==> config.mk <==
export PLATFORM = asap7
export DESIGN_NAME = jk_updown_counter
export DESIGN_NICKNAME = d
export VERILOG_FILES = /design/src/rtl/jk_pkg.sv /design/src/rtl/jk_cell.sv /design/src/rtl/jk_updown_counter.sv
export SDC_FILE = /design/constraint.sdc
export NUM_CORES = 1
export LEC_CHECK = 0
export ABC_AREA = 1
export BUFFER_PORTS_ARGS = -buffer_cell BUFx2_ASAP7_75t_R
export CORE_AREA = 1.2 1.2 5.4 5.6
export CORNER = WC
export DETAILED_ROUTE_END_ITERATION = 10
export DIE_AREA = 0 0 6.6 6.8
export GPL_TIMING_DRIVEN = 0
export PLACE_DENSITY = 0.69
export SETUP_SLACK_MARGIN = 30.0
export SLEW_MARGIN = 10
export SYNTH_ARGS = -nofsm -noshare
export SYNTH_HDL_FRONTEND = slang
export SYNTH_SLANG_ARGS = --single-unit
==> constraint.sdc <==
# times in ps, capacitances in fF
create_clock -name clk -period 300 [get_ports clk]
set_input_delay 60 -clock clk [delete_from_list [all_inputs] [get_ports clk]]
set_output_delay 60 -clock clk [all_outputs]
set_load 1 [all_outputs]
==> src/rtl/jk_pkg.sv <==
// Shared JK excitation encoding and helpers for the JK-cell counter family.
package jk_pkg;

  typedef enum logic [1:0] {
    JK_HOLD = 2'b00,
    JK_CLR  = 2'b01,
    JK_SET  = 2'b10,
    JK_TOG  = 2'b11
  } jk_op_t;

  // A differing bit toggles; a matching bit is re-asserted to its target level.
  function automatic jk_op_t jk_from_target(input logic cur, input logic nxt);
    if (cur != nxt) return JK_TOG;
    return nxt ? JK_SET : JK_CLR;
  endfunction

endpackage

==> src/rtl/jk_cell.sv <==
// One-bit JK storage element with asynchronous active-high reset to 0.
module jk_cell (
  input  logic clk,
  input  logic rst,
  input  logic j,
  input  logic k,
  output logic q,
  output logic qn
);

  always_ff @(posedge clk or posedge rst) begin
    if (rst) begin
      q <= 1'b0;
    end else begin
      unique case ({j, k})
        2'b00:   q <= q;
        2'b01:   q <= 1'b0;
        2'b10:   q <= 1'b1;
        default: q <= ~q;
      endcase
    end
  end

  assign qn = ~q;

endmodule

==> src/rtl/jk_updown_counter.sv <==
// Up/down counter with parallel load built from JK cells; sticky wrap flag.
// Define JK_CNT_MODULO_EN to make the counter wrap modulo MODULUS.
module jk_updown_counter
  import jk_pkg::*;
#(
  parameter int unsigned WIDTH   = 4,
  parameter int unsigned MODULUS = 10
) (
  input  logic             clk,
  input  logic             rst,
  input  logic             en,
  input  logic             up,
  input  logic             load,
  input  logic [WIDTH-1:0] din,
  input  logic             clr_ovf,
  output logic [WIDTH-1:0] q,
  output logic             tc,
  output logic             ovf
);

  if (WIDTH < 2 || MODULUS < 2 || MODULUS > (2 ** WIDTH)) begin : g_param_check
    $error("jk_updown_counter: WIDTH must be >= 2 and 2 <= MODULUS <= 2**WIDTH");
  end

`ifdef JK_CNT_MODULO_EN
  localparam logic [WIDTH-1:0] MAX_VAL = WIDTH'(MODULUS - 1);
`else
  localparam logic [WIDTH-1:0] MAX_VAL = '1;
`endif

  logic [WIDTH-1:0] qn;
  logic [WIDTH-1:0] j;
  logic [WIDTH-1:0] k;
  jk_op_t           ops [WIDTH];
  logic             at_top;
  logic             at_zero;

  assign at_top  = (q == MAX_VAL);
  assign at_zero = (q == '0);
  assign tc      = en & ~load & (up ? at_top : at_zero);

  // ones/zeros carry "all lower bits are 1/0" up the chain, replacing &q[i-1:0].
  always_comb begin : excitation
    logic ones;
    logic zeros;
    ones  = 1'b1;
    zeros = 1'b1;
    for (int unsigned i = 0; i < WIDTH; i++) begin
      ops[i] = JK_HOLD;
      if (load) begin
        ops[i] = din[i] ? JK_SET : JK_CLR;
      end else if (en) begin
`ifdef JK_CNT_MODULO_EN
        if (up && (q >= MAX_VAL)) ops[i] = JK_CLR;
        else if (!up && at_zero) ops[i] = jk_from_target(q[i], MAX_VAL[i]);
        else
`endif
        if (up ? ones : zeros) ops[i] = JK_TOG;
      end
      ones  = ones & q[i];
      zeros = zeros & qn[i];
    end
  end

  for (genvar g = 0; g < WIDTH; g++) begin : g_bit
    assign j[g] = ops[g][1];
    assign k[g] = ops[g][0];
    jk_cell u_cell (
      .clk (clk),
      .rst (rst),
      .j   (j[g]),
      .k   (k[g]),
      .q   (q[g]),
      .qn  (qn[g])
    );
  end

  // Set has priority over clear when both land on the same edge.
  always_ff @(posedge clk or posedge rst) begin
    if (rst)          ovf <= 1'b0;
    else if (tc)      ovf <= 1'b1;
    else if (clr_ovf) ovf <= 1'b0;
  end

endmodule
== Word-level counts from Yosys, hierarchy flattened ==
Index checks and enable logic that the tools add are counted.
Word-level totals
  bits in registers: 5
  input bits: 10
  output and inout bits: 6
  word-level logic and storage cells: 56
Cells by class
  equality and inequality tests: 9
  multiplexer cells: 25
  bitwise operators: 11
  reductions and logical operators: 6
Operators by type and width (number)
  2-bit two-way mux: 15
  1-bit one-hot mux with 3 select lines: 4
  2-bit by 1-bit equality test with 1-bit output (second input constant): 4
  2-bit equality test (second input constant): 4
  2-bit logical NOT: 4
  1-bit bitwise AND: 6
  1-bit two-way mux: 6
  1-bit inverter: 5
  4-bit equality test (second input constant): 1
  4-bit logical NOT: 1
  2-bit nonzero test: 1

== Logic depth before layout (Yosys ltp) ==
Gate-level depths: netlist of the first run.
  depth after elaboration: 9
  depth in mapped cells: 7
  gate-level depth less buffers: 6

== Hierarchy ==
From an unflattened synthesis of the first run, not the netlist that was laid out.
Second synthesis, totals
  cell total of the unflattened synthesis: 64
  area, all modules: 7.305 um2
By module, submodules not included
  jk_updown_counter: times used 1, cells each 40, area an instance 4.214 um2, seq. area each 0.379 um2
  jk_cell: times used 4, cells each 6, area an instance 0.773 um2, seq. area each 0.379 um2

== Least setup slack after synthesis of the first run ==
Ideal clock, no wire load.
  kind: reg-to-output
  start point: register g_bit[1].u_cell.q
  end point: output port tc
  data arrival time: 261.0 ps
  data required time: 240.0 ps
  setup slack: -21.0 ps
  stages on the path, launching flop included: 6
  buffers on the path: 0
  cell sequence: DFFASRHQNx1 -> NOR2x2 -> NAND2x1 -> NOR2x1 -> AOI22x1 -> INVx1
On the way
  cells in the longest elaborated chain, start to end: 3
  elaborated cells between the ends (all ways): 4
  classes of those cells: eq/ne: 1; mux: 1; bitwise: 1; reduce/logical: 1
Ends and longest elaborated chain
  start: declaration: RTL line jk_cell.sv:7  | output logic q,
  start signal: assignment: RTL line jk_cell.sv:16  | 2'b00: q <= q;
  start signal: assignment: RTL line jk_cell.sv:19  | default: q <= ~q;
  4-bit equality test or 4-bit logical NOT (tied branches): RTL line jk_updown_counter.sv:38, jk_updown_counter.sv:39
  1-bit two-way mux (*): RTL line jk_updown_counter.sv:40  | assign tc = en & ~load & (up ? at_top : at_zero);
  1-bit bitwise AND (*): RTL line jk_updown_counter.sv:40
  end: declaration: RTL line jk_updown_counter.sv:17  | output logic tc,
Mark *: on every way between the ends. The rest lies on a longest branch, timed or not.

== Final worst setup path of the first run ==
  start point: register g_bit[0].u_cell.q
  end point: output port tc
On the way
  cells in the longest elaborated chain, start to end: 3
  elaborated cells between the ends (all ways): 4
  classes of those cells: eq/ne: 1; mux: 1; bitwise: 1; reduce/logical: 1
Ends and longest elaborated chain (RTL line)
  start: declaration: jk_cell.sv:7
  start signal: assignment: jk_cell.sv:16
  start signal: assignment: jk_cell.sv:19
  4-bit equality test or 4-bit logical NOT (tied branches): jk_updown_counter.sv:38, jk_updown_counter.sv:39
  1-bit two-way mux (*): jk_updown_counter.sv:40
  1-bit bitwise AND (*): jk_updown_counter.sv:40
Marks and branches as above.

==> results of run 1 <==
power groups by stage:
stage	registers [uW]	logic [uW]	clock network, uW
floorplan	17.2	20.9	0
global placement	17.5	25.5	0
detailed placement	17.6	25.7	0
CTS	15.7	36.8	16.9
global route	15.9	42.8	18.0
finish	15.8	40.9	17.1
cell families after synthesis:
kind of cell              after synthesis
buffers and inverters                  18
xor gates and xnor gates                2
other                                   1
DFF                                     5
AOI/OAI and AO/OA                       9
and+or+nand+nor                        25
cells in the mapped netlist, drive strengths merged:
library cell / number
AND2: 3
AND3: 2
AO21: 2
AOI21: 3
AOI22: 1
BUF: 7
DFFASRHQN: 5
INV: 11
NAND2: 10
NAND3: 2
NOR2: 5
NOR3: 2
OAI21: 3
OR2: 1
TIEHI: 1
XNOR2: 1
XOR2: 1
final cells by class:
cell class / count / share of cell area
inverter: 11 / 0.0520
tie: 5 / 0.0181
tap: 30 / 0.0726
buffer: 6 / 0.0629
multi-input combinational: 36 / 0.346
sequential: 5 / 0.157
timing repair buffer: 33 / 0.267
clock buffer: 4 / 0.0242
flip-flops by register name, indices dropped and copies added, names as in the netlist:
| register | cells |
|---|---|
| ovf | 1 |
| g_bit.u_cell.q | 4 |
worst max path at each step:
stage | from | end | slack, ps | cells past startpoint
finish | g_bit[0].u_cell.q$_DFFE_PP0N_ | tc | -81 | 7
global route | g_bit[0].u_cell.q$_DFFE_PP0N_ | tc | -91 | 6
CTS | g_bit[0].u_cell.q$_DFFE_PP0N_ | tc | -77 | 6
detailed placement | g_bit[1].u_cell.q$_DFFE_PP0N_ | tc | -59 | 6
global placement | g_bit[1].u_cell.q$_DFFE_PP0N_ | tc | -57 | 6
floorplan | g_bit[1].u_cell.q$_DFFE_PP0N_ | tc | -18 | 5
routing by layer:
layer | GRT usage | routed length (um) | part of all wire
M7 | 0 | 0 | 0
M4 | 0.0181 | 13 | 0.095
M5 | 0.0232 | 8 | 0.058
M6 | 0 | 0 | 0
M2 | 0.0771 | 51 | 0.37
M3 | 0.0803 | 64 | 0.47
what timing repair did:
action                     4_1_cts  5_1_grt
resized for setup               16        9
setup buffers                   14        6
pin swaps                        3        4
setup endpoints to repair        9        9
hold buffers                     0        0
through the flow:
stage / setup slack, ps / util / hold slack [ps] / power, uW
4_1_cts: -77.3 / 0.662 / 20.6 / 69.5
6_report: -81.1 / 0.716 / 19.4 / 73.8
5_1_grt: -90.8 / 0.716 / 19.0 / 76.7
2_1_floorplan: -17.9 / - / 47.5 / 38.2
3_5_place_dp: -58.9 / 0.558 / 80.0 / 43.3
3_3_place_gp: -57.2 / 0.558 / 79.2 / 43.0
worst max-delay path, stage by stage (launching register included):
cell and delay, ps:
DFFASRHQNx1 96, BUFx12 50, NOR2x2 17, NAND2x1 17, NOR2x1 23, AOI22x1 23
INVx1 16, BUFx3 26
==> reports/qor.txt, run 1 <==
Status = finished, violations left
Failing checks = negative setup slack
WS Path Type = register to output port
Slew headroom = 0.793
Crit path required time = 240 ps
CTS Sinks = 5
Final Hold Vio Count = 0
Placeable Area = 16.8 um^2
1st-pass router iterations = 1
Max Clock Freq = 2620 MHz
Pint = 48.4 uW
Most common cell after layout, fill and taps aside = BUFx2
Worst flop-to-flop path startpoint = g_bit[0].u_cell.q$_DFFE_PP0N_
Leakage power = 0.149 uW
Largest net degree at the start of global routing = 8
Initial Util = 0.439
Final Skew = 2.05 ps
Yosys reg bits = 5
H-Tree Depth = 1
Syn Area/Cell = 0.123 um^2
Power Dens Cells = 6120 nW/um^2
Clk pwr share = 0.232
Startpoint Class = register
Num CTS Buffers = 3
Number of global-route vias before repair = 592
Post-Syn Area = 7.39 um^2
Finish-stage setup viols = 8
Vias/cell = 4.75
Vias = 617
Number of fill cells = 90
Placed Instance Area = 9.39 um^2
Final std cells w/o fill = 130
CTS root buf = BUFx2
Worst setup EP type = output port
FF/Latch Area = 1.90 um^2
Setup_tns = -362 ps
RD Place Congestion = 0.449
Max cap viols = 0
Pins Over Slew Limit = 0
Syn Inst Count = 60
Die area = 44.9 um^2
Synth top area cells = DFFASRHQNx1, NAND2x1, NAND2x2
Finished Cell Area = 12.1 um^2
Net Switching = 25.2 uW
Worst endpoint data arrival time = 321 ps
DIE WIDTH = 6.60 um
Sequential share of the synthesized area = 0.256
Avg WL per Cell = 1.05 um
Seq pwr share = 0.214
Layout cell share with drive strength beyond 1 = 0.610
DP Wirelength = 99.2 um
# diodes = 0
Post-route minimum period = 381 ps
Sw Share = 0.342
Fin worst setup slack = -81.1 ps
Largest family of logic cells by synthesized area = simple AND/OR/NAND/NOR gates
Worst r2r dst = ovf$_DFFE_PP0P_
Yosys Warn Count = 1
# port buffers = 13
Area occupied by multi-input gates = 4.17 um^2
Worst-Skew Late Latency = 52 ps
Simple-gate area share of the yosys netlist = 0.375
XOR/XNOR Fraction of Synth Area = 0.0434
IO Pins = 16
Die height = 6.80 um
Area leader, netlist = DFFASRHQNx1
Most frequent cells in the layout = BUFx2, BUFx6f, NAND2x1
Largest fanout on the critical path = 4
Compound-Gate Fraction of Synth Area = 0.138
Adder-cell share of the synthesized area = 0
Total track usage = 0.0405
CTS tree = done
Worst vdd ir = 1.80 mV
FF-to-FF path depth = 10
DRT iter0 DRCs = 0
Synth-to-layout area growth = 63.1%
Area share of the largest cell type after synthesis = 0.256
Worst-path clk slew = 20 ps
Cell variety after synth = 23
Unrepaired setup endpoints after global routing = yes
R2r setup slk = -75 ps
Min-delay worst type = input pin to asynchronous set/reset pin
Worst slew pin tran = 66.1 ps
Final #Nets = 111
Inst Count DP = 107
Routed WL = 137 um
Comb pwr share = 0.555
Period utilization = 1.27
First-pass GRT wire length = 224 um
Cell row count = 15
Max clock buf depth = 2
DRC viols = 0
GRT Residual Overflow = 0
Antenna viol nets, final = 0
No activity file was read; power rests on OpenSTA's default activity.
==> run 2: changes to the inputs <==
--- a/config.mk
+++ b/config.mk
@@ -7,12 +7,14 @@
 export LEC_CHECK = 0
 export ABC_AREA = 1
 export BUFFER_PORTS_ARGS = -buffer_cell BUFx2_ASAP7_75t_R
-export CORE_AREA = 1.2 1.2 5.4 5.6
+export CELL_PAD_IN_SITES_DETAIL_PLACEMENT = 0
+export CELL_PAD_IN_SITES_GLOBAL_PLACEMENT = 2
+export CORE_AREA = 1.2 1.2 6.5 6.7
 export CORNER = WC
 export DETAILED_ROUTE_END_ITERATION = 10
-export DIE_AREA = 0 0 6.6 6.8
+export DIE_AREA = 0 0 7.7 7.9
 export GPL_TIMING_DRIVEN = 0
-export PLACE_DENSITY = 0.69
+export PLACE_DENSITY = 0.7
 export SETUP_SLACK_MARGIN = 30.0
 export SLEW_MARGIN = 10
 export SYNTH_ARGS = -nofsm -noshare
==> run 2 against run 1 <==
The run still ends with negative setup slack unresolved. Worst setup slack better by 9.6 ps. Count of clock-buffer cells in the layout unchanged. Register-to-register slack better by 18 ps. Clock skew up 0.63 ps. Critical path depth down 1. Wire length down 2.2%. Combinational power up 3%. Global-route usage down 1.0 points. Die area up 36%. Largest power group unchanged.
==> reports/qor.txt, run 2 (same netlist as run 1, synthesis figures left out) <==
Critical Path, Cell by Cell = BUFx12 > BUFx2 > BUFx12f > INVx5 > BUFx2 > BUFx2
Finish-stage setup viols = 7
Cell mode on critical path = BUFx2
Final Hold Vio Count = 0
GR peak layer = M2
DRC viols = 0
Antenna viol nets, final = 0
Worst Setup SP = g_bit[0].u_cell.q$_DFFE_PP0N_
Fin worst setup slack = -71.4 ps
Worst setup EP type = output port
Worst slew pin tran = 67.1 ps
Crit path required time = 240 ps
Hold_ws = 21.6 ps
Vias/cell = 4.11
Placed Instance Area = 9.62 um^2
Top reg by flops = g_bit.u_cell.q
Finished Cell Area = 12.2 um^2
1st-pass router iterations = 2
Critical-path top delay cell = DFFASRHQNx1
Worst-path clk slew = 18 ps
# port buffers = 13
Worst endpoint data arrival time = 311 ps
GR Util M4 = 0.0178
Final #Nets = 112
Vias = 571
Placeable Area = 26.9 um^2
Max clock buf depth = 2
First-pass GRT wire length = 226 um
# diodes = 0
FF/Latch Area = 1.90 um^2
Area occupied by multi-input gates = 4.11 um^2
Die area = 60.8 um^2
Max reg flops = 4
Layout cell share with drive strength beyond 1 = 0.604
Max Clock Freq = 2690 MHz
Power Dens Cells = 6080 nW/um^2
M2 Use GR = 0.0600
H-Tree Depth = 1
Period utilization = 1.24
Worst vdd ir = 2.28 mV
Min-delay worst type = input pin to asynchronous set/reset pin
Global routing usage on M3 = 0.0513
DIE WIDTH = 7.70 um
DRT iter0 DRCs = 2
Initial Util = 0.275
Die height = 7.90 um
Number of fill cells = 162
CTS tree = done
WS Path Type = register to output port
Worst flop-to-flop path startpoint = g_bit[0].u_cell.q$_DFFE_PP0N_
Crit path max-delay family = buffers and inverters
CTS root buf = BUFx2
Status = finished, violations left
Avg WL per Cell = 0.964 um
GRT Residual Overflow = 0
Synth-to-layout area growth = 65.3%
Most common cell after layout, fill and taps aside = BUFx2
Largest net degree at the start of global routing = 8
Num CTS Buffers = 3
CP peak stage delay = 91 ps
DP Wirelength = 107 um
Max cap viols = 0
IO Pins = 16
Setup_tns = -289 ps
Slew headroom = 0.790
Post-route minimum period = 371 ps
Cell row count = 19
FF-to-FF path depth = 9
Total track usage = 0.0300
Leakage power = 0.145 uW
Final Skew = 2.68 ps
Largest fanout on the critical path = 4
Dpl ws = -60.6 ps
Most frequent cells in the layout = BUFx2, BUFx6f, NAND2x1
CTS Sinks = 5
Buf/Inv on CP = 6
Routed WL = 134 um
Largest regs = g_bit.u_cell.q (4), ovf (1)
R2r setup slk = -57 ps
Pins Over Slew Limit = 0
Inst Count DP = 115
Number of global-route vias before repair = 573
Worst-Skew Late Latency = 51 ps
Unrepaired setup endpoints after global routing = yes
Worst r2r dst = g_bit[3].u_cell.q$_DFFE_PP0N_
Final std cells w/o fill = 139
Failing checks = negative setup slack
Startpoint Class = register
RD Place Congestion = 0.447
[run 2: changes by cell type in the layout (fill, tap and decap cells not counted), sizes merged]
| cell | change |
|---|---|
| BUF | +1 |
[run 2: area by class of cell]
cell class                 instances  area share
timing repair buffer              34       0.263
tie                                5      0.0179
sequential                         5       0.155
inverter                          11      0.0513
tap                               38      0.0907
buffer                             6      0.0621
clock buffer                       4      0.0239
multi-input combinational         36       0.337
[run 2: repair_timing]
item	in CTS	in global routing
hold buffers	0	0
pin swaps	4	6
setup buffers	12	9
gates resized for setup	12	11
endpoints found under the hold margin	0	0
endpoints found under the setup margin	9	10
[run 2: worst max-delay path by stage]
| stage | end | slack [ps] | cells past startpoint |
|---|---|---|---|
| after CTS | tc | -75 | 7 |
| after detailed placement | tc | -61 | 6 |
| final | q[0] | -71 | 6 |
| after floorplan | tc | -18 | 5 |
| after global routing | tc | -86 | 6 |
| after global placement | tc | -60 | 6 |
[run 2: layer usage]
layer,vias up,wire [um]
M1,253,-
M2,285,52
M3,26,58
M4,7,13
M5,0,9
M6,0,0
M7,-,0
[run 2: metrics by stage]
stage / total power (uW) / util
2_1_floorplan: 38.2 / -
3_3_place_gp: 43.3 / 0.358
3_5_place_dp: 43.4 / 0.358
4_1_cts: 68.2 / 0.416
5_1_grt: 77.9 / 0.455
6_report: 74.3 / 0.455
[run 2: power breakdown]
group	total [uW]	switching [uW]	internal (uW)	leakage, uW
sequential	15.7	1.18	14.5	0.0116
combinational	42.3	17.5	24.7	0.130
clock	16.3	5.89	10.4	0.00377
==> run 3: changes to the inputs <==
--- a/config.mk
+++ b/config.mk
@@ -9,12 +9,14 @@
 export BUFFER_PORTS_ARGS = -buffer_cell BUFx2_ASAP7_75t_R
 export CELL_PAD_IN_SITES_DETAIL_PLACEMENT = 0
 export CELL_PAD_IN_SITES_GLOBAL_PLACEMENT = 2
-export CORE_AREA = 1.2 1.2 6.5 6.7
+export CORE_AREA = 1.2 1.2 6.3 6.5
 export CORNER = WC
+export CTS_BUF_LIST = BUFx8_ASAP7_75t_R
 export DETAILED_ROUTE_END_ITERATION = 10
-export DIE_AREA = 0 0 7.7 7.9
+export DIE_AREA = 0 0 7.5 7.7
 export GPL_TIMING_DRIVEN = 0
-export PLACE_DENSITY = 0.7
+export HOLD_SLACK_MARGIN = 8.0
+export PLACE_DENSITY = 0.74
 export SETUP_SLACK_MARGIN = 30.0
 export SLEW_MARGIN = 10
 export SYNTH_ARGS = -nofsm -noshare
==> run 3 against run 2 <==
The run still ends with negative setup slack unresolved. Register-to-register slack improved by 3 ps. Sequential power about the same. First-iteration DRC count increased to 7.0 times the previous value. Critical path depth stayed put. Global-route usage grew 0.38 points. Sequential share of layout area decreased by 0.074 points. Power rose by 23%. Fmax decreased by 1.9%. Highest routed layer unchanged.
==> reports/qor.txt, run 3 (same netlist as run 1, synthesis figures left out) <==
H-Tree Depth = 1
Routed WL = 145 um
Layout cell share with drive strength beyond 1 = 0.586
DP Wirelength = 106 um
CTS root buf = BUFx8
Avg WL per Cell = 1.06 um
Final Hold Vio Count = 0
Period utilization = 1.26
Startpoint Class = register
Buf/Inv on CP = 3
Max clock buf depth = 2
Antenna viol nets, final = 0
Final #Nets = 110
FF-to-FF path depth = 9
Worst-Skew Late Latency = 57 ps
Failing checks = negative setup slack
Worst setup EP type = output port
RD Place Congestion = 0.446
Worst flop-to-flop path startpoint = g_bit[0].u_cell.q$_DFFE_PP0N_
Die height = 7.70 um
Hold_ws = 17.3 ps
DRT iter0 DRCs = 14
Max Clock Freq = 2640 MHz
IO Pins = 16
Die area = 57.8 um^2
WS Path Type = register to output port
Vias/cell = 4.12
Worst r2r dst = g_bit[2].u_cell.q$_DFFE_PP0N_
CTS tree = done
Number of fill cells = 153
Max reg flops = 4
Cell row count = 19
Min-delay worst type = input pin to asynchronous set/reset pin
GRT Residual Overflow = 0
# port buffers = 13
Worst vdd ir = 3.68 mV
Critical-path top delay cell = DFFASRHQNx1
Final core occ = 0.477
Largest net degree at the start of global routing = 8
Max cap viols = 0
Post-route minimum period = 379 ps
DRC viols = 0
Setup_tns = -378 ps
Crit path max-delay family = buffers and inverters
Unrepaired setup endpoints after global routing = yes
# hold bufs at CTS = 0
# diodes = 0
Synth-to-layout area growth = 66.1%
Crit path required time = 240 ps
Pins Over Slew Limit = 0
Most frequent cells in the layout = BUFx2, BUFx6f, NAND2x1
Fin worst setup slack = -78.5 ps
Most common cell after layout, fill and taps aside = BUFx2
Critical Path, Cell by Cell = BUFx12 > NAND2x2 > NOR3x1 > AOI22x1 > INVx1 > BUFx3
Status = finished, violations left
CP peak stage delay = 89 ps
Leakage power = 0.144 uW
Tot Pwr = 91.1 uW
CTS Sinks = 5
Worst slew pin tran = 68.0 ps
Initial Util = 0.287
Top reg by flops = g_bit.u_cell.q
Final Skew = 0.524 ps
Num CTS Buffers = 3
Largest fanout on the critical path = 4
Vias = 565
Placeable Area = 25.8 um^2
DIE WIDTH = 7.50 um
Worst-path clk slew = 14 ps
Number of global-route vias before repair = 591
1st-pass router iterations = 3
Slew headroom = 0.788
Total track usage = 0.0339
Largest regs = g_bit.u_cell.q (4), ovf (1)
First-pass GRT wire length = 245 um
Power Dens Cells = 7420 nW/um^2
Finish-stage setup viols = 8
Worst endpoint data arrival time = 319 ps
R2r setup slk = -55 ps
## run 3: cell types whose count changed in the layout (fill, tap and decap cells not counted), sizes merged
cell,previous run,this run
BUF,44,41
INV,11,12
## run 3: through the flow
| step | area [um^2] | setup WS (ps) | cells |
|---|---|---|---|
| 3_3_place_gp | 9.62 | -58.6 | 115 |
| 3_5_place_dp | 9.62 | -58.5 | 115 |
| 5_1_grt | 12.3 | -89.5 | 137 |
| 4_1_cts | 11.5 | -76.1 | 132 |
| 6_report | 12.3 | -78.5 | 137 |
| 2_1_floorplan | 7.57 | -17.9 | 64 |
## run 3: final cells by class
type / instances / area, um^2 / share of cell area
Inverter: 11 / 0.627 / 0.0511
Sequential cell: 5 / 1.90 / 0.154
Clock inverter: 1 / 0.0437 / 0.00356
Buffer: 6 / 0.758 / 0.0618
Timing Repair Buffer: 32 / 2.99 / 0.243
Tap cell: 38 / 1.11 / 0.0903
Tie cell: 5 / 0.219 / 0.0178
Clock buffer: 3 / 0.525 / 0.0428
Multi-Input combinational cell: 36 / 4.11 / 0.335
## run 3: timing repair
action	4_1_cts	5_1_grt
pin swaps	3	12
hold endpoints to repair	0	0
gates resized for setup	11	14
setup endpoints to repair	9	9
setup buffers	13	8
## run 3: where the power goes
part | leakage, uW | total [uW] | switching (uW) | internal [uW]
clock network | 0.0103 | 34.1 | 7.27 | 26.9
registers | 0.0116 | 15.7 | 1.17 | 14.5
logic | 0.123 | 41.3 | 17.3 | 23.9
total | 0.144 | 91.1 | 25.8 | 65.2
## run 3: worst max-delay path by stage
stage / slack, ps / end / depth (start not counted) / startpoint
final: -79 / tc / 6 / g_bit[0].u_cell.q$_DFFE_PP0N_
after floorplan: -18 / tc / 5 / g_bit[1].u_cell.q$_DFFE_PP0N_
after global placement: -59 / tc / 6 / g_bit[1].u_cell.q$_DFFE_PP0N_
after CTS: -76 / tc / 6 / g_bit[0].u_cell.q$_DFFE_PP0N_
after global routing: -90 / tc / 6 / g_bit[0].u_cell.q$_DFFE_PP0N_
after detailed placement: -59 / tc / 6 / g_bit[1].u_cell.q$_DFFE_PP0N_
## run 3: metal layers
metal / routed length, um / global-route usage / vias to the layer above / share of wire
M2: 58 / 0.0650 / 294 / 0.40
M5: 5 / 0.0193 / 0 / 0.034
M3: 68 / 0.0635 / 16 / 0.47
M6: 0 / 0 / 0 / 0
M4: 12 / 0.0191 / 6 / 0.083
M7: 0 / 0 / - / 0
M1: - / - / 249 / -
## run 3: worst register-to-register path: stages (launching register included)
cell and delay [ps]:
DFFASRHQNx1 89, BUFx12 48, BUFx3 30, BUFx6f 27, BUFx2 31, NOR3x1 18
OAI21x1 24, INVx2 17, OAI21x1 19, NAND2x2 20
